This design was run with a modified .lib file in place of the original IHP SG13G2 PDK's. Gate delays, capacitances and power were changed (see the excerpt below), so these are not the results of the original IHP SG13G2. The PDK's .lef, .gds and wire RC files are unchanged.

--- src/rtl/uart_pkg.sv ---
// -----------------------------------------------------------------------------
// uart_pkg
// Shared definitions for the serial-port blocks (uart_rx, uart_tx,
// uart_rx_ctrl):
//   - bit_cycles()     : system clocks per line bit (integer division)
//   - timeout_cycles() : idle timeout in system clocks
//   - rx_ctrl_state_t  : state of the receive-side idle-timeout FSM
// -----------------------------------------------------------------------------
package uart_pkg;

   typedef enum logic [1:0] {
      IDLE    = 2'd0,   // nothing pending, timeout counter parked at 0
      ARMED   = 2'd1,   // data pending, counting idle clocks
      TIMEOUT = 2'd2    // interrupt raised, waiting for new data or a drain
   } rx_ctrl_state_t;

   // System clocks per bit on the line. Truncating division is intentional:
   // the receiver and transmitter must agree on the same rounding.
   function automatic int unsigned bit_cycles(input int unsigned freq_clk,
                                              input int unsigned speed);
      return freq_clk / speed;
   endfunction

   // Idle timeout expressed in system clocks.
   function automatic int unsigned timeout_cycles(input int unsigned freq_clk,
                                                  input int unsigned speed,
                                                  input int unsigned bits);
      return bits * bit_cycles(freq_clk, speed);
   endfunction

endpackage

--- src/rtl/fifo_sync.sv ---
// -----------------------------------------------------------------------------
// fifo_sync
// Generic single-clock first-word-fall-through FIFO. The head entry is always
// presented on Rd_Data; Rd_En consumes it.
//
// Ports:
//   Clk, Rst_n : clock, asynchronous active-low reset
//   Wr_Data    : data to write
//   Wr_En      : write request; accepted when not full, or when a read
//                happens in the same cycle
//   Rd_En      : read request; takes effect only when not empty
//   Rd_Data    : head entry (decoded from registered storage)
//   Count      : number of entries held
//   Full       : Count == DEPTH
//   Empty      : Count == 0
//   Drop       : Wr_En refused this cycle (full and no read)
//
// DEPTH must be a power of two so the pointers wrap naturally.
// -----------------------------------------------------------------------------
module fifo_sync #(
   parameter int DATA_W = 8,
   parameter int DEPTH  = 16
) (
   input  logic                           Clk,
   input  logic                           Rst_n,
   input  logic [DATA_W-1:0]              Wr_Data,
   input  logic                           Wr_En,
   input  logic                           Rd_En,
   output logic [DATA_W-1:0]              Rd_Data,
   output logic [$clog2(DEPTH+1)-1:0]     Count,
   output logic                           Full,
   output logic                           Empty,
   output logic                           Drop
);

   localparam int PTR_W = $clog2(DEPTH);
   localparam int CNT_W = $clog2(DEPTH+1);

   logic [DATA_W-1:0] mem [DEPTH];
   logic [PTR_W-1:0]  wr_ptr;
   logic [PTR_W-1:0]  rd_ptr;
   logic [CNT_W-1:0]  count;
   logic              push;
   logic              pop;

   assign Empty   = (count == '0);
   assign Full    = (count == CNT_W'(DEPTH));
   assign Count   = count;
   assign Rd_Data = mem[rd_ptr];

   // A read frees the slot the write needs, so a full FIFO still accepts
   // data when it is being read in the same cycle.
   assign pop  = Rd_En && !Empty;
   assign push = Wr_En && (!Full || pop);
   assign Drop = Wr_En && Full && !pop;

   always_ff @(posedge Clk or negedge Rst_n) begin
      if (!Rst_n) begin
         wr_ptr <= '0;
         rd_ptr <= '0;
         count  <= '0;
      end else begin
         if (push) wr_ptr <= wr_ptr + PTR_W'(1);
         if (pop)  rd_ptr <= rd_ptr + PTR_W'(1);
         case ({push, pop})
            2'b10:   count <= count + CNT_W'(1);
            2'b01:   count <= count - CNT_W'(1);
            default: count <= count;
         endcase
      end
   end

   // Storage is reset so the head reads as zero out of reset.
   always_ff @(posedge Clk or negedge Rst_n) begin
      if (!Rst_n) begin
         for (int i = 0; i < DEPTH; i++) mem[i] <= '0;
      end else if (push) begin
         mem[wr_ptr] <= Wr_Data;
      end
   end

endmodule

--- src/rtl/uart_rx_ctrl.sv ---
// -----------------------------------------------------------------------------
// uart_rx_ctrl
// Receive-side controller: buffers bytes from uart_rx in a FIFO, hands them
// out on a valid/ready port, flags dropped bytes and raises an idle-line
// timeout interrupt when bytes sit unread after the line goes quiet.
//
// Output handshake: a byte transfers on every Clk edge where Out_Valid and
// Out_Ready are both high. Out_Valid never depends combinationally on
// Out_Ready, and Out_Data holds steady while Out_Valid=1 and Out_Ready=0.
//
// Ports:
//   Clk, Rst_n  : clock, asynchronous active-low reset
//   RX_Data     : byte from uart_rx, sampled when RX_Valid is high
//   RX_Valid    : one-cycle "byte complete" pulse from uart_rx
//   Out_Data    : FIFO head (first-word fall-through)
//   Out_Valid   : FIFO non-empty
//   Out_Ready   : consumer accepts Out_Data
//   Count       : entries held
//   Full        : Count == FIFO_DEPTH
//   Overflow    : sticky, a byte was dropped
//   Timeout_Irq : sticky, idle timeout with data pending
//   Clr_Flags   : pulse clearing Overflow and Timeout_Irq (a set wins)
//   Dbg_State   : current timeout FSM state, for observation only
// -----------------------------------------------------------------------------
module uart_rx_ctrl
   import uart_pkg::*;
#(
   parameter int FREQ_CLK     = 100000000,
   parameter int TX_SPEED     = 115200,
   parameter int FIFO_DEPTH   = 16,
   parameter int TIMEOUT_BITS = 40
) (
   input  logic                              Clk,
   input  logic                              Rst_n,
   input  logic [7:0]                        RX_Data,
   input  logic                              RX_Valid,
   output logic [7:0]                        Out_Data,
   output logic                              Out_Valid,
   input  logic                              Out_Ready,
   output logic [$clog2(FIFO_DEPTH+1)-1:0]   Count,
   output logic                              Full,
   output logic                              Overflow,
   output logic                              Timeout_Irq,
   input  logic                              Clr_Flags,
   output logic [1:0]                        Dbg_State
);

   localparam int unsigned TO_CYCLES =
      timeout_cycles(FREQ_CLK, TX_SPEED, TIMEOUT_BITS);
   localparam int TO_W = $clog2(TO_CYCLES + 1);
   localparam logic [TO_W-1:0] TO_LAST = TO_W'(TO_CYCLES - 1);

   logic              fifo_empty;
   logic              fifo_drop;
   rx_ctrl_state_t    state;
   logic [TO_W-1:0]   to_cnt;
   logic              overflow;
   logic              timeout_irq;

   fifo_sync #(
      .DATA_W (8),
      .DEPTH  (FIFO_DEPTH)
   ) u_fifo (
      .Clk     (Clk),
      .Rst_n   (Rst_n),
      .Wr_Data (RX_Data),
      .Wr_En   (RX_Valid),
      .Rd_En   (Out_Ready),
      .Rd_Data (Out_Data),
      .Count   (Count),
      .Full    (Full),
      .Empty   (fifo_empty),
      .Drop    (fifo_drop)
   );

   assign Out_Valid   = !fifo_empty;
   assign Overflow    = overflow;
   assign Timeout_Irq = timeout_irq;
   assign Dbg_State   = state;

   always_ff @(posedge Clk or negedge Rst_n) begin
      if (!Rst_n) begin
         overflow <= 1'b0;
      end else if (fifo_drop) begin
         overflow <= 1'b1;
      end else if (Clr_Flags) begin
         overflow <= 1'b0;
      end
   end

   // Idle timeout. A new byte always restarts the count, even one that was
   // dropped; draining to empty parks the FSM. The empty test uses the
   // pre-edge fill level, so a byte popped on the expiry edge still counts
   // as pending.
   always_ff @(posedge Clk or negedge Rst_n) begin
      if (!Rst_n) begin
         state       <= IDLE;
         to_cnt      <= '0;
         timeout_irq <= 1'b0;
      end else begin
         // A set below overrides this clear in the same cycle.
         if (Clr_Flags) timeout_irq <= 1'b0;

         unique case (state)
            IDLE: begin
               to_cnt <= '0;
               if (RX_Valid) state <= ARMED;
            end
            ARMED: begin
               if (RX_Valid) begin
                  to_cnt <= '0;
               end else if (fifo_empty) begin
                  state  <= IDLE;
                  to_cnt <= '0;
               end else if (to_cnt == TO_LAST) begin
                  timeout_irq <= 1'b1;
                  state       <= TIMEOUT;
               end else begin
                  to_cnt <= to_cnt + TO_W'(1);
               end
            end
            TIMEOUT: begin
               if (RX_Valid) begin
                  state  <= ARMED;
                  to_cnt <= '0;
               end else if (fifo_empty) begin
                  state  <= IDLE;
                  to_cnt <= '0;
               end
            end
            default: begin
               state  <= IDLE;
               to_cnt <= '0;
            end
         endcase
      end
   end

endmodule

--- config.mk ---
export PLATFORM = ihp-sg13g2
export DESIGN_NAME = uart_rx_ctrl
export DESIGN_NICKNAME = d
export VERILOG_FILES = /design/src/rtl/uart_pkg.sv /design/src/rtl/fifo_sync.sv /design/src/rtl/uart_rx_ctrl.sv
export SDC_FILE = /design/constraint.sdc
export NUM_CORES = 1
export LEC_CHECK = 0
export BUFFER_PORTS_ARGS = -buffer_cell sg13g2_buf_4
export CAP_MARGIN = 25
export CORE_MARGIN = 17
export CORE_UTILIZATION = 40
export DETAILED_ROUTE_END_ITERATION = 8
export LIB_FILES = /design/modified/sg13g2_stdcell_typ_1p20V_25C.lib
export PLACE_DENSITY = 0.55
export SLEW_MARGIN = 20
export SYNTH_ARGS = -nofsm -noshare
export SYNTH_HDL_FRONTEND = slang
export SYNTH_SLANG_ARGS = --single-unit
--- constraint.sdc ---
create_clock -name Clk -period 2.1 [get_ports Clk]
set_input_delay 0.21 -clock Clk [delete_from_list [all_inputs] [get_ports Clk]]
set_output_delay 0.21 -clock Clk [all_outputs]
set_load 0.005 [all_outputs]
--- ihp-sg13g2_excerpts/config.mk ---
# Some lines of ihp-sg13g2/config.mk
# A value set with ?= is a default, which the design's own settings replace.
export DONT_USE_CELLS += \
sg13g2_lgcp_1 \
sg13g2_sighold \
sg13g2_slgcp_1 \
sg13g2_dfrbp_2
export CORE_MARGIN ?= 17.5
export PLACE_DENSITY ?= 0.65
export MIN_ROUTING_LAYER    ?= Metal2
export MAX_ROUTING_LAYER    ?= Metal5
--- ihp-sg13g2_excerpts/tech.lef ---
# Some lines of ihp-sg13g2/lef/sg13g2_tech.lef
LAYER Metal2
  TYPE ROUTING ;
  DIRECTION VERTICAL ;
  PITCH 0.48 ;
  WIDTH 0.20 ;
END Metal2
LAYER Metal3
  TYPE ROUTING ;
  DIRECTION HORIZONTAL ;
  PITCH 0.42 ;
  WIDTH 0.20 ;
END Metal3
LAYER Metal4
  TYPE ROUTING ;
  DIRECTION VERTICAL ;
  PITCH 0.48 ;
  WIDTH 0.20 ;
END Metal4
LAYER Metal5
  TYPE ROUTING ;
  DIRECTION HORIZONTAL ;
  PITCH 0.42 ;
  WIDTH 0.20 ;
END Metal5
# Some lines of ihp-sg13g2/lef/sg13g2_stdcell.lef
SITE CoreSite
  CLASS CORE ;
  SIZE 0.48 BY 3.78 ;
END CoreSite
--- ihp-sg13g2_excerpts/setRC.tcl ---
# Some lines of ihp-sg13g2/setRC.tcl
# Resistance in kohm and capacitance in pF, per um of wire. Final timing uses extracted values instead.
set_layer_rc -layer Metal2 -resistance 2.53519E-03 -capacitance 1.69121E-04
set_layer_rc -layer Metal3 -resistance 1.54329E-03 -capacitance 1.82832E-04
set_layer_rc -layer Metal4 -resistance 6.31424E-04 -capacitance 1.66454E-04
set_layer_rc -layer Metal5 -resistance 6.84051E-04 -capacitance 8.57431E-05
set_wire_rc -signal -resistance 2.07259E-03 -capacitance 1.73072E-04
set_wire_rc -clock -resistance 2.48603E-03 -capacitance 1.44812E-04
--- ihp-sg13g2_excerpts/modified/cells.lib ---
/* Modified .lib (not the original IHP SG13G2 values) */
/* Excerpt of the modified library that the flow read. It holds, for a selection of cell families,
   the type with the most instances after synthesis (run 1). It also covers part of the worst setup
   path after synthesis (run 1). Some of that path's arcs have their delay table, with only the
   index points near the path's slews and loads. Where several tables fit an arc's edges, the
   slowest sets its delay; tables that set no delay on this path are left out. The other tables are
   samples, cut to their first index points. Everything else is left out. */
/* /design/modified/sg13g2_stdcell_typ_1p20V_25C.lib (modified) */
library (sg13g2_stdcell_typ_1p20V_25C) {
  delay_model : table_lookup;
  capacitive_load_unit (1,pf);
  leakage_power_unit : "1pW";
  time_unit : "1ns";
  voltage_unit : "1V";
  input_threshold_pct_fall : 50;
  input_threshold_pct_rise : 50;
  nom_voltage : 1.2;
  output_threshold_pct_fall : 50;
  output_threshold_pct_rise : 50;
  slew_lower_threshold_pct_fall : 20;
  slew_lower_threshold_pct_rise : 20;
  slew_upper_threshold_pct_fall : 80;
  slew_upper_threshold_pct_rise : 80;
  power_lut_template (POWER_7x7ds1) {
    variable_1 : input_transition_time;
    variable_2 : total_output_net_capacitance;
  }
  lu_table_template (TIMING_DELAY_7x7ds1) {
    variable_1 : input_net_transition;
    variable_2 : total_output_net_capacitance;
  }
  power_lut_template (passive_POWER_7x1ds1) {
    variable_1 : input_transition_time;
  }
  cell (sg13g2_a21oi_1) {
    area : 9.072;
    cell_leakage_power : 124.78;
    pin (Y) {
      direction : "output";
      function : "!((A1*A2)+B1)";
      timing () {
        related_pin : "A1";
        timing_sense : negative_unate;
        timing_type : combinational;
        cell_rise (TIMING_DELAY_7x7ds1) {
          index_1 ("0.0186, 0.0966, 0.174");
          index_2 ("0.001, 0.0234, 0.039");
          values ( \
            "0.0567613, 0.216231, 0.325171", \
            "0.0879038, 0.255506, 0.364959", \
            "0.104951, 0.288527, 0.399373" \
          );
        }
      }
    }
    pin (A1) {
      direction : "input";
      capacitance : 0.00379754;
      rise_capacitance : 0.00376226;
      fall_capacitance : 0.00383282;
    }
    pin (A2) {
      direction : "input";
      capacitance : 0.00384236;
      rise_capacitance : 0.00390073;
      fall_capacitance : 0.00378398;
    }
    pin (B1) {
      direction : "input";
      capacitance : 0.00362665;
      rise_capacitance : 0.00371549;
      fall_capacitance : 0.00353782;
    }
  }
  cell (sg13g2_and2_1) {
    area : 9.072;
    cell_leakage_power : 162.38;
    pin (X) {
      direction : "output";
      function : "(A*B)";
      timing () {
        related_pin : "A";
        timing_sense : positive_unate;
        timing_type : combinational;
        cell_rise (TIMING_DELAY_7x7ds1) {
          index_1 ("0.0186, 0.0966");
          index_2 ("0.001, 0.0234");
          values ( \
            "0.0762421, 0.155344", \
            "0.11326, 0.193482" \
          );
        }
      }
    }
    pin (A) {
      direction : "input";
      capacitance : 0.00264426;
      rise_capacitance : 0.00264614;
      fall_capacitance : 0.00264237;
    }
    pin (B) {
      direction : "input";
      capacitance : 0.00263756;
      rise_capacitance : 0.00269308;
      fall_capacitance : 0.00258205;
    }
  }
  cell (sg13g2_buf_1) {
    area : 7.2576;
    cell_leakage_power : 194.158;
    pin (X) {
      direction : "output";
      function : "A";
      internal_power () {
        related_pin : "A";
        rise_power (POWER_7x7ds1) {
          index_1 ("0.0186, 0.0966");
          index_2 ("0.001, 0.0234, 0.039");
          values ( \
            "0.00525727, 0.00563447, 0.00562478", \
            "0.00500761, 0.00531678, 0.00538744" \
          );
        }
      }
    }
    pin (A) {
      direction : "input";
      capacitance : 0.00305558;
      rise_capacitance : 0.00309519;
      fall_capacitance : 0.00301597;
    }
  }
  cell (sg13g2_buf_4) {
    area : 14.5152;
    pin (X) {
      direction : "output";
      function : "A";
      timing () {
        related_pin : "A";
        timing_sense : positive_unate;
        timing_type : combinational;
        cell_fall (TIMING_DELAY_7x7ds1) {
          index_1 ("0.0186, 0.0966, 0.174, 0.3294");
          index_2 ("0.001, 0.0936");
          values ( \
            "0.0836758, 0.169706", \
            "0.133792, 0.221174", \
            "0.166863, 0.25704", \
            "0.213923, 0.310591" \
          );
        }
      }
    }
    pin (A) {
      direction : "input";
      capacitance : 0.0049979;
      rise_capacitance : 0.00520992;
      fall_capacitance : 0.0047859;
    }
  }
  cell (sg13g2_buf_8) {
    area : 23.5872;
    pin (X) {
      direction : "output";
      function : "A";
      timing () {
        related_pin : "A";
        timing_sense : positive_unate;
        timing_type : combinational;
        cell_rise (TIMING_DELAY_7x7ds1) {
          index_1 ("0.0966, 0.174");
          index_2 ("0.001, 0.1872");
          values ( \
            "0.125529, 0.224711", \
            "0.15849, 0.260303" \
          );
        }
      }
    }
    pin (A) {
      direction : "input";
      capacitance : 0.0115638;
      rise_capacitance : 0.0117569;
      fall_capacitance : 0.0113707;
    }
  }
  cell (sg13g2_dfrbpq_1) {
    area : 48.9888;
    cell_leakage_power : 954.665;
    pin (Q) {
      direction : "output";
      function : "IQ";
      timing () {
        related_pin : "CLK";
        timing_sense : non_unate;
        timing_type : rising_edge;
        cell_fall (TIMING_DELAY_7x7ds1) {
          index_1 ("0.0186, 0.0966");
          index_2 ("0.001, 0.0234");
          values ( \
            "0.251485, 0.340862", \
            "0.312787, 0.40237" \
          );
        }
      }
    }
    pin (CLK) {
      direction : "input";
      capacitance : 0.00315744;
      rise_capacitance : 0.00338506;
      fall_capacitance : 0.00289187;
      internal_power () {
        rise_power (passive_POWER_7x1ds1) {
          index_1 ("0.0186, 0.0966, 0.174");
          values ( \
            "0.012041, 0.0116199, 0.0116487" \
          );
        }
      }
    }
    pin (D) {
      direction : "input";
      capacitance : 0.00161837;
      rise_capacitance : 0.00160686;
      fall_capacitance : 0.00162988;
    }
    pin (RESET_B) {
      direction : "input";
      capacitance : 0.00579879;
      rise_capacitance : 0.00581011;
      fall_capacitance : 0.00578935;
    }
    ff (IQ,IQN) {
      clear : "RESET_B'";
      clocked_on : "CLK";
      next_state : "D";
    }
  }
  cell (sg13g2_inv_1) {
    area : 5.4432;
    cell_leakage_power : 93.8748;
    pin (Y) {
      direction : "output";
      function : "!(A)";
      timing () {
        related_pin : "A";
        timing_sense : negative_unate;
        timing_type : combinational;
        cell_rise (TIMING_DELAY_7x7ds1) {
          index_1 ("0.0186, 0.0966, 0.174");
          index_2 ("0.001, 0.0234, 0.039");
          values ( \
            "0.0275567, 0.113762, 0.171704", \
            "0.0533768, 0.170688, 0.230938", \
            "0.0662755, 0.21578, 0.283058" \
          );
        }
      }
    }
    pin (A) {
      direction : "input";
      capacitance : 0.00326889;
      rise_capacitance : 0.00332789;
      fall_capacitance : 0.00320991;
    }
  }
  cell (sg13g2_mux2_1) {
    area : 18.144;
    cell_leakage_power : 472.971;
    pin (X) {
      direction : "output";
      function : "(!S*A0)+(S*A1)";
      timing () {
        related_pin : "S";
        timing_sense : negative_unate;
        timing_type : combinational;
        when : "(A0 * !A1)";
        cell_fall (TIMING_DELAY_7x7ds1) {
          index_1 ("0.0186, 0.0966");
          index_2 ("0.001, 0.0234, 0.039");
          values ( \
            "0.196822, 0.290651, 0.341952", \
            "0.244229, 0.337956, 0.389429" \
          );
        }
      }
      internal_power () {
        related_pin : "S";
        rise_power (POWER_7x7ds1) {
          index_1 ("0.0186, 0.0966, 0.174");
          index_2 ("0.001, 0.0234");
          values ( \
            "0.0132521, 0.0138078", \
            "0.0131187, 0.0136462", \
            "0.0130732, 0.0134973" \
          );
        }
      }
    }
    pin (A0) {
      direction : "input";
      capacitance : 0.00364252;
      rise_capacitance : 0.00369814;
      fall_capacitance : 0.00358688;
    }
    pin (A1) {
      direction : "input";
      capacitance : 0.00377884;
      rise_capacitance : 0.00383424;
      fall_capacitance : 0.00372344;
    }
    pin (S) {
      direction : "input";
      capacitance : 0.00661591;
      rise_capacitance : 0.00667653;
      fall_capacitance : 0.00655528;
    }
  }
  cell (sg13g2_nand2_1) {
    area : 7.2576;
    cell_leakage_power : 110.494;
    pin (Y) {
      direction : "output";
      function : "!(A*B)";
    }
    pin (A) {
      direction : "input";
      capacitance : 0.00294365;
      rise_capacitance : 0.00298619;
      fall_capacitance : 0.0029011;
    }
    pin (B) {
      direction : "input";
      capacitance : 0.00303768;
      rise_capacitance : 0.00315795;
      fall_capacitance : 0.0029174;
    }
  }
  cell (sg13g2_nand3_1) {
    area : 9.072;
    pin (Y) {
      direction : "output";
      function : "!(A*B*C)";
      timing () {
        related_pin : "C";
        timing_sense : negative_unate;
        timing_type : combinational;
        cell_fall (TIMING_DELAY_7x7ds1) {
          index_1 ("0.0186, 0.0966, 0.174, 0.3294");
          index_2 ("0.001, 0.0234");
          values ( \
            "0.0834406, 0.281069", \
            "0.121024, 0.326694", \
            "0.145838, 0.365267", \
            "0.179944, 0.431326" \
          );
        }
      }
    }
    pin (A) {
      direction : "input";
      capacitance : 0.00293737;
      rise_capacitance : 0.00297405;
      fall_capacitance : 0.00290068;
    }
    pin (B) {
      direction : "input";
      capacitance : 0.00306968;
      rise_capacitance : 0.00317721;
      fall_capacitance : 0.00296215;
    }
    pin (C) {
      direction : "input";
      capacitance : 0.00303875;
      rise_capacitance : 0.00316226;
      fall_capacitance : 0.00291525;
    }
  }
  cell (sg13g2_nand3b_1) {
    area : 12.7008;
    pin (Y) {
      direction : "output";
      function : "!(!A_N*B*C)";
      timing () {
        related_pin : "C";
        timing_sense : negative_unate;
        timing_type : combinational;
        cell_rise (TIMING_DELAY_7x7ds1) {
          index_1 ("0.0186, 0.0966");
          index_2 ("0.001, 0.0234");
          values ( \
            "0.046004, 0.140337", \
            "0.0907053, 0.204177" \
          );
        }
      }
    }
    pin (A_N) {
      direction : "input";
      capacitance : 0.00226701;
      rise_capacitance : 0.00229757;
      fall_capacitance : 0.00223644;
    }
    pin (B) {
      direction : "input";
      capacitance : 0.00303255;
      rise_capacitance : 0.00314037;
      fall_capacitance : 0.00292473;
    }
    pin (C) {
      direction : "input";
      capacitance : 0.00304964;
      rise_capacitance : 0.00317337;
      fall_capacitance : 0.0029259;
    }
  }
  cell (sg13g2_nor2_1) {
    area : 7.2576;
    cell_leakage_power : 185.749;
    pin (Y) {
      direction : "output";
      function : "!(A+B)";
    }
    pin (A) {
      direction : "input";
      capacitance : 0.00392248;
      rise_capacitance : 0.00388571;
      fall_capacitance : 0.00395924;
    }
    pin (B) {
      direction : "input";
      capacitance : 0.00376559;
      rise_capacitance : 0.00386067;
      fall_capacitance : 0.00367049;
    }
  }
  cell (sg13g2_nor4_2) {
    area : 21.7728;
    pin (Y) {
      direction : "output";
      function : "!(A+B+C+D)";
      timing () {
        related_pin : "B";
        timing_sense : negative_unate;
        timing_type : combinational;
        cell_rise (TIMING_DELAY_7x7ds1) {
          index_1 ("0.0186, 0.0966");
          index_2 ("0.001, 0.0468, 0.078");
          values ( \
            "0.10853, 0.388833, 0.577037", \
            "0.134407, 0.416066, 0.604647" \
          );
        }
      }
    }
    pin (A) {
      direction : "input";
      capacitance : 0.00742896;
      rise_capacitance : 0.00734313;
      fall_capacitance : 0.00751477;
    }
    pin (B) {
      direction : "input";
      capacitance : 0.00737514;
      rise_capacitance : 0.00735275;
      fall_capacitance : 0.00739751;
    }
    pin (C) {
      direction : "input";
      capacitance : 0.00731696;
      rise_capacitance : 0.00735319;
      fall_capacitance : 0.00728072;
    }
    pin (D) {
      direction : "input";
      capacitance : 0.00713882;
      rise_capacitance : 0.0073771;
      fall_capacitance : 0.00690055;
    }
  }
  cell (sg13g2_o21ai_1) {
    area : 9.072;
    cell_leakage_power : 201.358;
    pin (Y) {
      direction : "output";
      function : "!((A1+A2)*B1)";
      timing () {
        related_pin : "A1";
        timing_sense : negative_unate;
        timing_type : combinational;
        cell_rise (TIMING_DELAY_7x7ds1) {
          index_1 ("0.0186, 0.0966, 0.174");
          index_2 ("0.001, 0.0234, 0.039");
          values ( \
            "0.0581521, 0.194555, 0.287956", \
            "0.082953, 0.222748, 0.316395", \
            "0.0990791, 0.246876, 0.340865" \
          );
        }
      }
    }
    pin (A1) {
      direction : "input";
      capacitance : 0.00357384;
      rise_capacitance : 0.00367203;
      fall_capacitance : 0.00347566;
    }
    pin (A2) {
      direction : "input";
      capacitance : 0.00354104;
      rise_capacitance : 0.00373919;
      fall_capacitance : 0.00334288;
    }
    pin (B1) {
      direction : "input";
      capacitance : 0.00340221;
      rise_capacitance : 0.0034976;
      fall_capacitance : 0.00330682;
    }
  }
  cell (sg13g2_or4_1) {
    area : 14.5152;
    cell_leakage_power : 276.763;
    pin (X) {
      direction : "output";
      function : "(A+B+C+D)";
      timing () {
        related_pin : "A";
        timing_sense : positive_unate;
        timing_type : combinational;
        cell_rise (TIMING_DELAY_7x7ds1) {
          index_1 ("0.0186, 0.0966");
          index_2 ("0.001, 0.0234");
          values ( \
            "0.0884905, 0.17972", \
            "0.144925, 0.235955" \
          );
        }
      }
    }
    pin (A) {
      direction : "input";
      capacitance : 0.00284664;
      rise_capacitance : 0.00286112;
      fall_capacitance : 0.00283215;
    }
    pin (B) {
      direction : "input";
      capacitance : 0.00274687;
      rise_capacitance : 0.00278548;
      fall_capacitance : 0.00270827;
    }
    pin (C) {
      direction : "input";
      capacitance : 0.00271083;
      rise_capacitance : 0.00276691;
      fall_capacitance : 0.00265476;
    }
    pin (D) {
      direction : "input";
      capacitance : 0.00262052;
      rise_capacitance : 0.00273523;
      fall_capacitance : 0.00250581;
    }
  }
  cell (sg13g2_xnor2_1) {
    area : 14.5152;
    cell_leakage_power : 379.796;
    pin (Y) {
      direction : "output";
      function : "!(A^B)";
      timing () {
        related_pin : "A";
        timing_sense : non_unate;
        timing_type : combinational;
        cell_rise (TIMING_DELAY_7x7ds1) {
          index_1 ("0.0186, 0.0966");
          index_2 ("0.001, 0.0234, 0.039");
          values ( \
            "0.0799623, 0.27403, 0.40623", \
            "0.120449, 0.321317, 0.454052" \
          );
        }
      }
    }
    pin (A) {
      direction : "input";
      capacitance : 0.00708346;
      rise_capacitance : 0.00712527;
      fall_capacitance : 0.00704164;
    }
    pin (B) {
      direction : "input";
      capacitance : 0.00641127;
      rise_capacitance : 0.00643811;
      fall_capacitance : 0.00638443;
    }
  }
}
Results with the modified .lib:
# --- Yosys cells after proc, flatten, opt, wreduce, memory -nomap -nowiden ---
# Index checks and enable logic that the tools add are counted.
op_classes:
  n_addsub: 5
  n_lt_le_gt_ge: 3
  n_eq_ne: 11
  mux: 27
  n_bitwise: 2
  reduce_logical: 15
op_table:
  columns: ["op", "count"]
  rows:
  - ["$bwmux W128", 1]
  - ["$mux W16", 5]
  - ["$bmux W8 S4", 1]
  - ["$demux W8 S4", 1]
  - ["$pmux W16 S2", 1]
  - ["$mux W8", 3]
  - ["$add A16 B1 Y16 const B", 1]
  - ["$eq A16 B16 Y1 const B", 1]
  - ["$mux W2", 6]
  - ["$ge A5 B5 Y1 const B", 2]
  - ["$not A4 Y5", 2]
  - ["$pmux W5 S2", 1]
  - ["$add A4 B1 Y4 const B", 2]
  - ["$mux W1", 7]
  - ["$ne A3 B2 Y1 const B", 2]
  - ["$pmux W2 S3", 1]
  - ["$add A5 B1 Y5 const B", 1]
  - ["$eq A5 B5 Y1 const B", 1]
  - ["$logic_and A1 B1 Y1", 5]
  - ["$logic_not A5 Y1", 1]
  - ["$lt A5 B1 Y1 const B", 1]
  - ["$sub A5 B1 Y5 const B", 1]
  - ["$eq A2 B1 Y1 const B", 2]
  - ["$eq A2 B2 Y1 const B", 2]
  - ["8 further kinds", 12]
word_totals:
  reg_bits: 161
  wordCells: 86

# --- Logic depth before layout (Yosys ltp) ---
# Gate-level depths: netlist (run 1).
depth:
  word_depth: 7
  depth_mapped: 8

# --- By module ---
# A second synthesis (run 1) with hierarchy kept.
hier_totals:
  hier_cells: 594
  hier_area_um2: 14360.9
modules_own_cells:
  columns: ["module", "n_inst", "cells_each", "area_per_inst_um2"]
  rows:
  - ["fifo_sync", 1, 468, 12395.9]
  - ["uart_rx_ctrl", 1, 126, 1965.0]

# --- Least setup slack after synthesis (run 1) ---
# OpenSTA, ideal clock, no wires.
synth_timing:
  kind: "register to register"
  from: "register u_fifo.count[3], in the netlist u_fifo.Count[3]"
  to: "register u_fifo.mem[88] (netlist name)"
  arrival_time_ns: 1.653
  setup_slack_ns: 0.239
  stages_incl_launch_ff: 9
  n_path_buf: 3
  period_less_slack_ns: 1.861
  cell_sequence: "dfrbpq_1 > buf_8 > nor4_2 > nand3_1 > buf_4 > nand3b_1 > nand2b_1 > buf_8 > mux2_1"
synth_via:
  elab_chain_cells: 5
synth_rtl:
  columns: ["element", "line", "text"]
  rows:
  - ["start: declaration", "fifo_sync.sv:42", "logic [CNT_W-1:0] count;"]
  - ["start signal: assignment", "fifo_sync.sv:66", "2'b10: count <= count + CNT_W'(1);"]
  - ["start signal: assignment", "fifo_sync.sv:67", "2'b01: count <= count - CNT_W'(1);"]
  - ["start signal: assignment", "fifo_sync.sv:68", "default: count <= count;"]
  - ["$logic_not A5 Y1", "fifo_sync.sv:46", "assign Empty = (count == '0);"]
  - ["$logic_not A1 Y1", "fifo_sync.sv:53", "assign pop = Rd_En && !Empty;"]
  - ["$logic_and A1 B1 Y1", "fifo_sync.sv:53", null]
  - ["$logic_or A1 B1 Y1 *", "fifo_sync.sv:54", "assign push = Wr_En && (!Full || pop);"]
  - ["$logic_and A1 B1 Y1 *", "fifo_sync.sv:54", null]
  - ["end signal: indexed assignment", "fifo_sync.sv:78", "mem[wr_ptr] <= Wr_Data;"]
  - ["end: declaration", "fifo_sync.sv:39", "logic [DATA_W-1:0] mem [DEPTH];"]
# Every way passes the cells marked *; elsewhere a longest branch is shown, timed or not.
# A chain may end at the register's enable or synchronous reset.

# --- Worst setup path after layout (run 1) ---
layout_timing:
  from: "register u_fifo.rd_ptr[0]"
  to: "output Out_Data[3]"
layout_via:
  elab_chain_cells: 4
layout_rtl:
  columns: ["element", "line", "text"]
  rows:
  - ["start: declaration", "fifo_sync.sv:41", "logic [PTR_W-1:0] rd_ptr;"]
  - ["start signal: assignment", "fifo_sync.sv:64", "if (pop) rd_ptr <= rd_ptr + PTR_W'(1);"]
  - ["$not A4 Y5 (not written as such)", "fifo_sync.sv:49", "assign Rd_Data = mem[rd_ptr];"]
  - ["$bmux W8 S4", "fifo_sync.sv:49", null]
  - ["$mux W8 (not written as such) (2 in series)", "fifo_sync.sv:49", null]
  - ["end: declaration", "uart_rx_ctrl.sv:37", "output logic [7:0] Out_Data,"]
# No other way between the ends. The select of a mux whose other input is x is not followed.

# --- Cells and area after synthesis (run 1), for the excerpt's cell types ---
synth_cell_usage:
  columns: ["cell_type", "count", "total_area_um2"]
  rows:
  - ["dfrbpq_1", 161, 7887.2]
  - ["mux2_1", 138, 2503.9]
  - ["buf_1", 32, 232.2]
  - ["nand2_1", 25, 181.4]
  - ["nor2_1", 24, 174.2]
  - ["a21oi_1", 19, 172.4]
  - ["o21ai_1", 18, 163.3]
  - ["buf_4", 17, 246.8]
  - ["xnor2_1", 15, 217.7]
  - ["nand3_1", 10, 90.7]
  - ["and2_1", 7, 63.5]
  - ["buf_8", 6, 141.5]
  - ["inv_1", 6, 32.7]
  - ["nand3b_1", 5, 63.5]
  - ["or4_1", 3, 43.5]
  - ["nor4_2", 2, 43.5]
  - ["types not in the excerpt (16)", 105, 2044.5]
  - ["total", 593, 14302.6]

# --- Worst setup path after synthesis (run 1), arc by arc ---
# OpenSTA, ideal clock, no wires.
synth_launch:
  kind: "register to register"
  launch_clock_arrival_ns: 0.0000
synth_path_arcs:
  columns: ["cell_type", "pins", "edge_in_out", "input_slew_ns", "output_load_pF", "arc_delay_ns", "out_arrival_ns"]
  rows:
  - ["dfrbpq_1", "CLK -> Q", "rise -> fall", 0.0000, 0.0164, 0.2982, 0.2982]
  - ["buf_8", "A -> X", "fall -> fall", 0.0954, 0.0347, 0.1497, 0.4479]
  - ["nor4_2", "B -> Y", "fall -> rise", 0.0414, 0.0102, 0.1726, 0.6205]
  - ["nand3_1", "C -> Y", "rise -> fall", 0.1640, 0.0048, 0.1794, 0.7999]
  - ["buf_4", "A -> X", "fall -> fall", 0.1366, 0.0261, 0.1750, 0.9749]
  - ["nand3b_1", "C -> Y", "fall -> rise", 0.0518, 0.0124, 0.1170, 1.0919]
  - ["nand2b_1", "A_N -> Y", "rise -> rise", 0.1230, 0.0118, 0.1817, 1.2736]
  - ["buf_8", "A -> X", "rise -> rise", 0.1036, 0.0534, 0.1565, 1.4301]
  - ["mux2_1", "S -> X", "rise -> fall", 0.0576, 0.0016, 0.2232, 1.6532]
synth_path_end:
  arrival_time_ns: 1.6532
  required_ns: 1.8918
  setup_slack_ns: 0.2385

Results with the modified .lib:
==> impl_metrics.toml, run 1 <==
[synthesis]
synthCells = 593
yosys_warnings = 1
synth_area_um2 = 14300
ys_seq_area_share_pct = 55.1
syn_area_per_cell_um2 = 24.1
ys_types = 32
synth_fp_nets = 606
ys_ff_latch = 161

[clocking]
clk_pin_slew_ns = 0.04
cts_tree = "built"
clk_latency_ns = 0.60
cts_sinks = 161
cts-root-buf = "buf_8"
htreeDepth = 5
cts_made_buffers = 49
clk_path_buf_depth = 3

[global_routing]
grt_pass1_wl_mm = 40.0
grt_pass1_vias = 5502
grt_usage_pct = 7.18
antenna_found_initial = 0
grt_start_max_net_pins = 17
grt_overflow = 0

[pwr]
cellLeakagePower_uw = 1.88
peakVddDrop_uv = 9230
power_density_nw_per_um2 = 862

[critical_path]
crit_start = "u_fifo.rd_ptr[0]"
reg2reg_setup_slack_ns = 0.15
critPathKind = "flip-flop to output pin"
startpoint_type = "flip-flop"
path_max_fanout = 8
r2r-end = "to_cnt[3]"
cp.required_ns = 1.89
cp-end-kind = "output pin"
max_stage_delay_ns = 0.39
worstRegToRegCells = 8
worst-path-buf-inv = 3
crit_family = "multiplexers"
crit_chain = "buf_16 > buf_1 > mux4_1 > mux2_1 > nand2_1 > o21ai_1 > buf_4"
crit_arrival_ns = 2.12
crit_slowest_cell = "mux4_1"
rr_startpoint = "u_fifo.Count[1]"

[timing]
fin_skew_ns = 0.00953
final_max_slew_viol_count = 0
period_minus_slack_ns = 2.33
worst_slack_ns = -0.228
rsz0062_at_grt = "yes"
whs_ns = 0.105
setup_viol = 8
relSlewSlack_pct = 83.1
drv_fanout = 1
worst_pin_slew_ns = 0.425
finalCritPeriodShare_pct = 111
finalHoldViolCount = 0
fmax_mhz = 430
tns_ns = -1.57

[placed_design]
dp_hpwl_mm = 19.0
placed_cell_area_um2 = 15200
io_buffers = 31
gp_congestion = 0.449
dp_slack_ns = 0.0178

[die]
tapcell.inserted = 0
row_count = 49
core_area_um2 = 34900
dieHeight_um = 223
initial_core_util_pct = 40.9
io_pins = 32
die_x_um = 223
dieArea_um2 = 49800

[status]
violations = "fanout limit, setup timing"
run_status = "finished, violations left"

[job]
max_cap_violations = 0

[drt]
ant_nets = 0
wl_metal2_mm = 13.8
drc_errors = 0
finalWirelength_mm = 26.2
vias = 5005
metal4_length_um = 326
metal3_length_mm = 12.0
drtIter0Drc = 296
vias_per_cell = 6.68
dr.pass1.iters = 4
wl_per_cell_um = 35.0

[cells_and_area]
fin_area_um2 = 17200
drive_gt1_share_pct = 18.4
fin_nets = 763
syn2layout_area_growth_pct = 20.1
antenna-diode-count = 0
final_cell_mix = "dfrbpq_1, mux2_1, buf_1"
layout_commonest_cell = "dfrbpq_1"

[worst_hold_path]
hold_path_class = "input pin to asynchronous set/reset pin"
worst max-delay path by stage:
stage,slack (ns),end,cells past startpoint
after floorplan,0.24,u_fifo.mem[88],8
after global placement,0.06,u_fifo.mem[106],6
after detailed placement,0.02,u_fifo.mem[53],5
after CTS,-0.30,Out_Data[6],7
after global routing,-0.37,Out_Data[6],7
final,-0.23,Out_Data[3],7
stage by stage:
step	power [µW]	cells	utilization (%)
after detailed placement	11400	682	43.6
final	14800	749	49.1
after CTS	14800	742	48.7
after floorplan	10200	593	-
after global placement	11300	681	43.6
after global routing	15300	749	49.1
Yosys cell counts, drive strengths merged:
| cell type | number | area, µm² |
|---|---|---|
| nand3 | 10 | 90.7 |
| inv | 7 | 39.9 |
| nand4 | 12 | 131 |
| nand2 | 25 | 181 |
| mux4 | 34 | 1300 |
| nor2 | 24 | 174 |
| a221oi | 1 | 14.5 |
| xor2 | 2 | 29.0 |
| nor4 | 5 | 76.2 |
| o21ai | 18 | 163 |
| a21oi | 19 | 172 |
| and3 | 3 | 38.1 |
| nor2b | 13 | 118 |
| dfrbpq | 161 | 7890 |
| a22oi | 8 | 86.8 |
| a21o | 1 | 12.7 |
| or3 | 2 | 25.4 |
| mux2 | 138 | 2500 |
| or4 | 3 | 43.5 |
| or2 | 1 | 9.07 |
| xnor2 | 15 | 218 |
| and2 | 7 | 63.5 |
| nand2b | 11 | 99.8 |
| buf | 59 | 657 |
| and4 | 5 | 72.6 |
| nand3b | 5 | 63.5 |
| nor3 | 4 | 36.3 |
area by class of cell:
type / count / area [µm²]
Fill cell: 1879 / 17800
Inverter: 7 / 39.9
Clock inverter: 1 / 5.44
Multi-Input combinational cell: 366 / 5750
Timing Repair Buffer: 165 / 1980
Sequential cell: 161 / 7900
Clock buffer: 49 / 1500
cells by family after synthesis:
| group | Yosys count | synth area share (%) |
|---|---|---|
| xor+xnor | 17 | 1.73 |
| compound gates | 47 | 3.14 |
| flops | 161 | 55.1 |
| buf+inv | 66 | 4.87 |
| mux | 172 | 26.6 |
| simple gates | 130 | 8.55 |
what timing repair did:
action,CTS,global route
pin swaps,1,5
hold buffers,9,0
endpoints found under the hold margin,28,0
setup buffers,1,7
resized for setup,17,15
endpoints found under the setup margin,8,82
worst register-to-register path: cells and delay by family (launching register included):
family / cells / stage delay [ns]
AO/OA/AOI/OAI: 1 / 0.15
buffers and inverters: 3 / 0.60
flip-flops: 1 / 0.32
multiplexers: 1 / 0.16
AND/OR/NAND/NOR: 3 / 0.53
report_power, final:
part,total (µW),internal [µW],switching [µW]
Combinational,4420,2980,1440
Clock,3290,2110,1180
Sequential,7090,6490,600
Total,14800,11600,3220
flip-flops by register name, summed over array words and instances (netlist names):
register       count
Dbg_State          2
Overflow           1
Timeout_Irq        1
to_cnt            16
u_fifo.Count       5
u_fifo.mem       128
u_fifo.rd_ptr      4
u_fifo.wr_ptr      4
metal layers:
metal,vias to the layer above,part of all wire (%),global-route usage (%)
Metal5,-,0,0
Metal2,2331,53,17.4
Metal3,56,46,11.9
Metal1,2618,-,-
Metal4,0,1.2,0
Note: power is estimated with default switching activity, not from simulation.
==> inputs of run 2 (changes only) <==
--- a/config.mk
+++ b/config.mk
@@ -11,8 +11,7 @@
 export CORE_UTILIZATION = 40
 export DETAILED_ROUTE_END_ITERATION = 8
 export LIB_FILES = /design/modified/sg13g2_stdcell_typ_1p20V_25C.lib
-export PLACE_DENSITY = 0.55
-export SLEW_MARGIN = 20
+export PLACE_DENSITY = 0.62
 export SYNTH_ARGS = -nofsm -noshare
 export SYNTH_HDL_FRONTEND = slang
 export SYNTH_SLANG_ARGS = --single-unit
Results with the modified .lib:
==> run 2 against run 1 <==
The flow still finishes with violations (fanout limit, setup timing). Worst hold slack improved by 0.074 ns. Non-clock buffer count decreased by 2. Fmax down 0.14%. Total power up 0.45%. Clock power about the same. Die area did not move. Clock skew rose by 0.0081 ns. Combinational power grew 1%. First-iteration DRC count shrank 23%. Sequential power about the same.
==> impl_metrics.toml, run 2 (synthesized netlist as in run 1, its figures left out) <==
[critical_path]
crit_start = "u_fifo.rd_ptr[0]"
startpoint_type = "flip-flop"
path_max_fanout = 8
crit_arrival_ns = 2.12
critPathKind = "flip-flop to output pin"
rr_startpoint = "u_fifo.Count[2]"
cp.required_ns = 1.89
cp-end-kind = "output pin"

[clocking]
cts-root-buf = "buf_8"
clk_path_buf_depth = 3
clk_pin_slew_ns = 0.04
cts_sinks = 161
htreeDepth = 5
clk_latency_ns = 0.60
cts_tree = "built"
cts_made_buffers = 49

[timing]
finalCritPeriodShare_pct = 111
relSlewSlack_pct = 70.2
worst_pin_slew_ns = 0.747
final_max_slew_viol_count = 0
tns_ns = -1.66
worst_slack_ns = -0.231
finalHoldViolCount = 0
drv_fanout = 1
period_minus_slack_ns = 2.33
setup_viol = 8
rsz0062_at_grt = "yes"
fin_skew_ns = 0.0177
fmax_mhz = 429
whs_ns = 0.179

[placed_design]
gp_congestion = 0.452
dp_hpwl_mm = 18.8
dp_slack_ns = 0.0566
io_buffers = 31

[die]
initial_core_util_pct = 40.9
core_area_um2 = 34900
dieHeight_um = 223
tapcell.inserted = 0
row_count = 49
dieArea_um2 = 49800
die_x_um = 223
io_pins = 32

[pwr]
seqPwrFrac_pct = 47.7
power_uw = 14900
power_frac_clock_pct = 22.2
switchingPower_uw = 3280
sw_frac_of_total_pct = 22.0
power_density_nw_per_um2 = 866
peakVddDrop_uv = 11400
combPwrFrac_pct = 30.1
cellLeakagePower_uw = 1.88
p_int_uw = 11600

[drt]
drtIter0Drc = 229
wl_per_cell_um = 34.8
drc_errors = 0
vias = 5187
ant_nets = 0
metal4_length_um = 434
dr.pass1.iters = 4
finalWirelength_mm = 26.0
vias_per_cell = 6.94
metal3_length_mm = 11.8
wl_metal2_mm = 13.7

[cells_and_area]
layout_commonest_cell = "dfrbpq_1"
final_cell_mix = "dfrbpq_1, mux2_1, buf_1"
fin_nets = 761
antenna-diode-count = 0
drive_gt1_share_pct = 18.3
regMostFlops = "u_fifo.mem"
largest_reg_flops = 128
fill_cells = 1868
syn2layout_area_growth_pct = 20.1

[worst_hold_path]
hold_path_class = "input pin to asynchronous set/reset pin"

[global_routing]
grt_overflow = 0
antenna_found_initial = 0
grt_pass1_vias = 5629
grt_start_max_net_pins = 17
grt_usage_pct = 7.21
grt_pass1_wl_mm = 40.5

[job]
max_cap_violations = 0

[status]
run_status = "finished, violations left"
violations = "fanout limit, setup timing"
-- run 2: final cells by class --
class                           count  area [µm²]  share of cell area, %
Clock buffer                       49        1500                   8.76
Clock inverter                      1        5.44                 0.0317
Multi-Input combinational cell    366        5750                   33.5
Timing Repair Buffer              163        1970                   11.5
Sequential cell                   161        7900                   46.0
Inverter                            7        39.9                  0.232
-- run 2: power groups by stage --
stage / sequential, µW / combinational (µW) / clock, µW
floorplan: 6930 / 3300 / 0
global placement: 7060 / 4220 / 0
detailed placement: 7120 / 4250 / 0
CTS: 7080 / 4400 / 3330
global route: 7190 / 4730 / 3470
finish: 7090 / 4470 / 3310
-- run 2: critical path, stage by stage, from the launching register on --
cell,delay [ns]
dfrbpq_2,0.35
buf_16,0.16
buf_16,0.13
buf_1,0.15
mux4_1,0.38
a21oi_1,0.12
o21ai_1,0.10
buf_4,0.14
-- run 2: per-stage QoR --
stage          util [%]  cell area, µm²  cells
4_1_cts            48.7           17000    740
6_report           49.2           17200    747
3_3_place_gp       43.4           15200    676
5_1_grt            49.2           17200    747
2_1_floorplan         -           14300    593
3_5_place_dp       43.4           15200    676
-- run 2: timing repair --
action                                 CTS  global route
pin swaps                                0             6
setup endpoints to repair               12            77
resized for setup                       15            23
cloned                                   0             0
endpoints found under the hold margin   29             0
hold buffers                            12             0
setup buffers                            2             7
-- run 2: path summary, 6_finish.rpt --
| check | end | slack [ns] | cells past startpoint |
|---|---|---|---|
| worst max-delay path | Out_Data[5] | -0.23 | 7 |
| worst min register to register | Timeout_Irq | 0.49 | 2 |
| min in group Clk | Timeout_Irq | 0.43 | 4 |
| worst min-delay path | to_cnt[9] | 0.18 | 2 |
| max in group asynchronous | u_fifo.mem[106] | 1.30 | 3 |
| worst max register to register | u_fifo.mem[110] | 0.06 | 6 |
-- run 2: per-layer routing --
metal   part of all wire (%)  up-vias  GRT usage (%)
Metal5                     0        -              0
Metal4                   1.7        0         0.0619
Metal3                    45       79           11.9
Metal2                    53     2486           17.4
Metal1                     -     2622              -
==> inputs of run 3 (changes only) <==
--- a/config.mk
+++ b/config.mk
@@ -9,9 +9,10 @@
 export CAP_MARGIN = 25
 export CORE_MARGIN = 17
 export CORE_UTILIZATION = 40
+export CTS_BUF_LIST = sg13g2_buf_8
 export DETAILED_ROUTE_END_ITERATION = 8
 export LIB_FILES = /design/modified/sg13g2_stdcell_typ_1p20V_25C.lib
-export PLACE_DENSITY = 0.62
+export PLACE_DENSITY = 0.65
 export SYNTH_ARGS = -nofsm -noshare
 export SYNTH_HDL_FRONTEND = slang
 export SYNTH_SLANG_ARGS = --single-unit
==> constraint.sdc (replaced) <==
create_clock -name Clk -period 1.93 [get_ports Clk]
set_input_delay 0.193 -clock Clk [delete_from_list [all_inputs] [get_ports Clk]]
set_output_delay 0.193 -clock Clk [all_outputs]
set_load 0.005 [all_outputs]
Results with the modified .lib:
==> run 3 against run 2 <==
The flow still finishes with violations (fanout limit, setup timing). Sequential share of layout area grew 0.28 points. Critical path depth unchanged. Wire length increased by 0.98%. Sequential power grew 8.6%. Sequential cell count did not move. Worst hold slack lost 0.14 ns. Cell area is 0.59% lower. Die area unchanged. Worst setup slack got worse by 0.095 ns. Register-to-register slack better by 0.04 ns. Largest power group unchanged. Clock skew is 0.0047 ns lower. Clock power decreased by 13%.
==> impl_metrics.toml, run 3 (synthesized netlist as in run 1, its figures left out) <==
[status]
run_status = "finished, violations left"
violations = "fanout limit, setup timing"

[timing]
fin_skew_ns = 0.0129
rsz0062_at_grt = "yes"
period_minus_slack_ns = 2.26
worst_slack_ns = -0.326
final_max_slew_viol_count = 0
finalCritPeriodShare_pct = 117
fmax_mhz = 443
setup_viol = 8
relSlewSlack_pct = 84.6
finalHoldViolCount = 0
worst_pin_slew_ns = 0.386
drv_fanout = 1

[cells_and_area]
antenna-diode-count = 0
final_util_pct = 48.9
largest_reg_flops = 128
layout_commonest_cell = "dfrbpq_1"
final_cell_mix = "dfrbpq_1, mux2_1, buf_1"
drive_gt1_share_pct = 21.9
fill_cells = 1873
fin_area_um2 = 17100
fin_cells = 762
regMostFlops = "u_fifo.mem"
syn2layout_area_growth_pct = 19.4
fin_nets = 776

[global_routing]
grt_pass1_wl_mm = 40.6
grt_start_max_net_pins = 17
grt_overflow = 0
antenna_found_initial = 0
grt_pass1_vias = 5690
grt_usage_pct = 7.21

[clocking]
cts_tree = "built"
htreeDepth = 5
clk_latency_ns = 0.48
cts-root-buf = "buf_8"
clk_path_buf_depth = 3
cts_sinks = 161
clk_pin_slew_ns = 0.04
cts_made_buffers = 49

[drt]
wl_per_cell_um = 34.5
ant_nets = 0
vias = 5238
drtIter0Drc = 292
vias_per_cell = 6.87
dr.pass1.iters = 4
drc_errors = 0
finalWirelength_mm = 26.3

[placed_design]
gp_congestion = 0.458
io_buffers = 31
dp_hpwl_mm = 19.1
dp.cells = 691
dp_slack_ns = -0.127
placed_cell_area_um2 = 15500

[worst_hold_path]
hold_path_class = "input pin to flip-flop"
min_path_cells = 2

[pwr]
peakVddDrop_uv = 10800
power_density_nw_per_um2 = 911
cellLeakagePower_uw = 1.89
power_uw = 15600

[job]
max_cap_violations = 0

[die]
die_x_um = 223
dieArea_um2 = 49800
row_count = 49
initial_core_util_pct = 40.9
core_area_um2 = 34900
io_pins = 32
dieHeight_um = 223
tapcell.inserted = 0

[critical_path]
cp.required_ns = 1.74
path_max_fanout = 7
critPathKind = "flip-flop to output pin"
worstRegToRegCells = 8
cp-end-kind = "output pin"
startpoint_type = "flip-flop"
crit_arrival_ns = 2.06
==> run 3: worst paths after layout <==
check	start	end	slack [ns]
max in group asynchronous	Rst_n	u_fifo.wr_ptr[3]	1.11
min in group asynchronous	Rst_n	Timeout_Irq	0.12
setup / recovery	u_fifo.rd_ptr[0]	Out_Data[0]	-0.33
setup reg to reg	u_fifo.Count[3]	u_fifo.mem[43]	0.10
hold reg to reg	Overflow	Overflow	0.47
hold / removal	RX_Data[2]	u_fifo.mem[10]	0.03
==> run 3: what timing repair did <==
item,in CTS,in global routing
gates cloned,0,0
hold buffers,2,1
pin swaps,3,7
endpoints found under the hold margin,3,1
gates resized for setup,15,32
setup endpoints to repair,102,74
setup buffers,6,13
==> run 3: critical path, stage by stage (launching register included) <==
cell	delay [ns]
dfrbpq_2	0.36
buf_16	0.17
buf_1	0.15
mux4_1	0.39
mux2_1	0.23
nand2_1	0.09
o21ai_1	0.08
buf_4	0.14
==> run 3: final cells by class <==
class	instances	area, µm²	share of cell area, %
inverters	7	39.9	0.234
flip-flops and latches	161	7900	46.3
clock buffers	49	1160	6.77
clock inverters	1	5.44	0.0319
multi-input cells	366	5790	33.9
repair buffers	178	2190	12.8
==> run 3: routing by layer <==
| metal | track usage (%) | vias up | routed length, µm |
|---|---|---|---|
| Metal3 | 11.7 | 57 | 11700 |
| Metal4 | 0 | 0 | 259 |
| Metal2 | 17.7 | 2524 | 14300 |
| Metal1 | - | 2657 | - |
| Metal5 | 0 | - | 0 |
==> run 3: through the flow <==
| step | setup TNS, ns | hold slack (ns) |
|---|---|---|
| floorplan | 0 | 0.351 |
| global placement | -1.40 | 0.448 |
| detailed placement | -4.98 | 0.456 |
| CTS | -2.43 | 0.00256 |
| global route | -3.35 | 0.000811 |
| finish | -2.08 | 0.0344 |
==> run 3: power breakdown <==
| group | internal [µW] | switching (µW) |
|---|---|---|
| sequential | 7070 | 631 |
| combinational | 3320 | 1660 |
| clock | 1710 | 1160 |
| total | 12100 | 3450 |
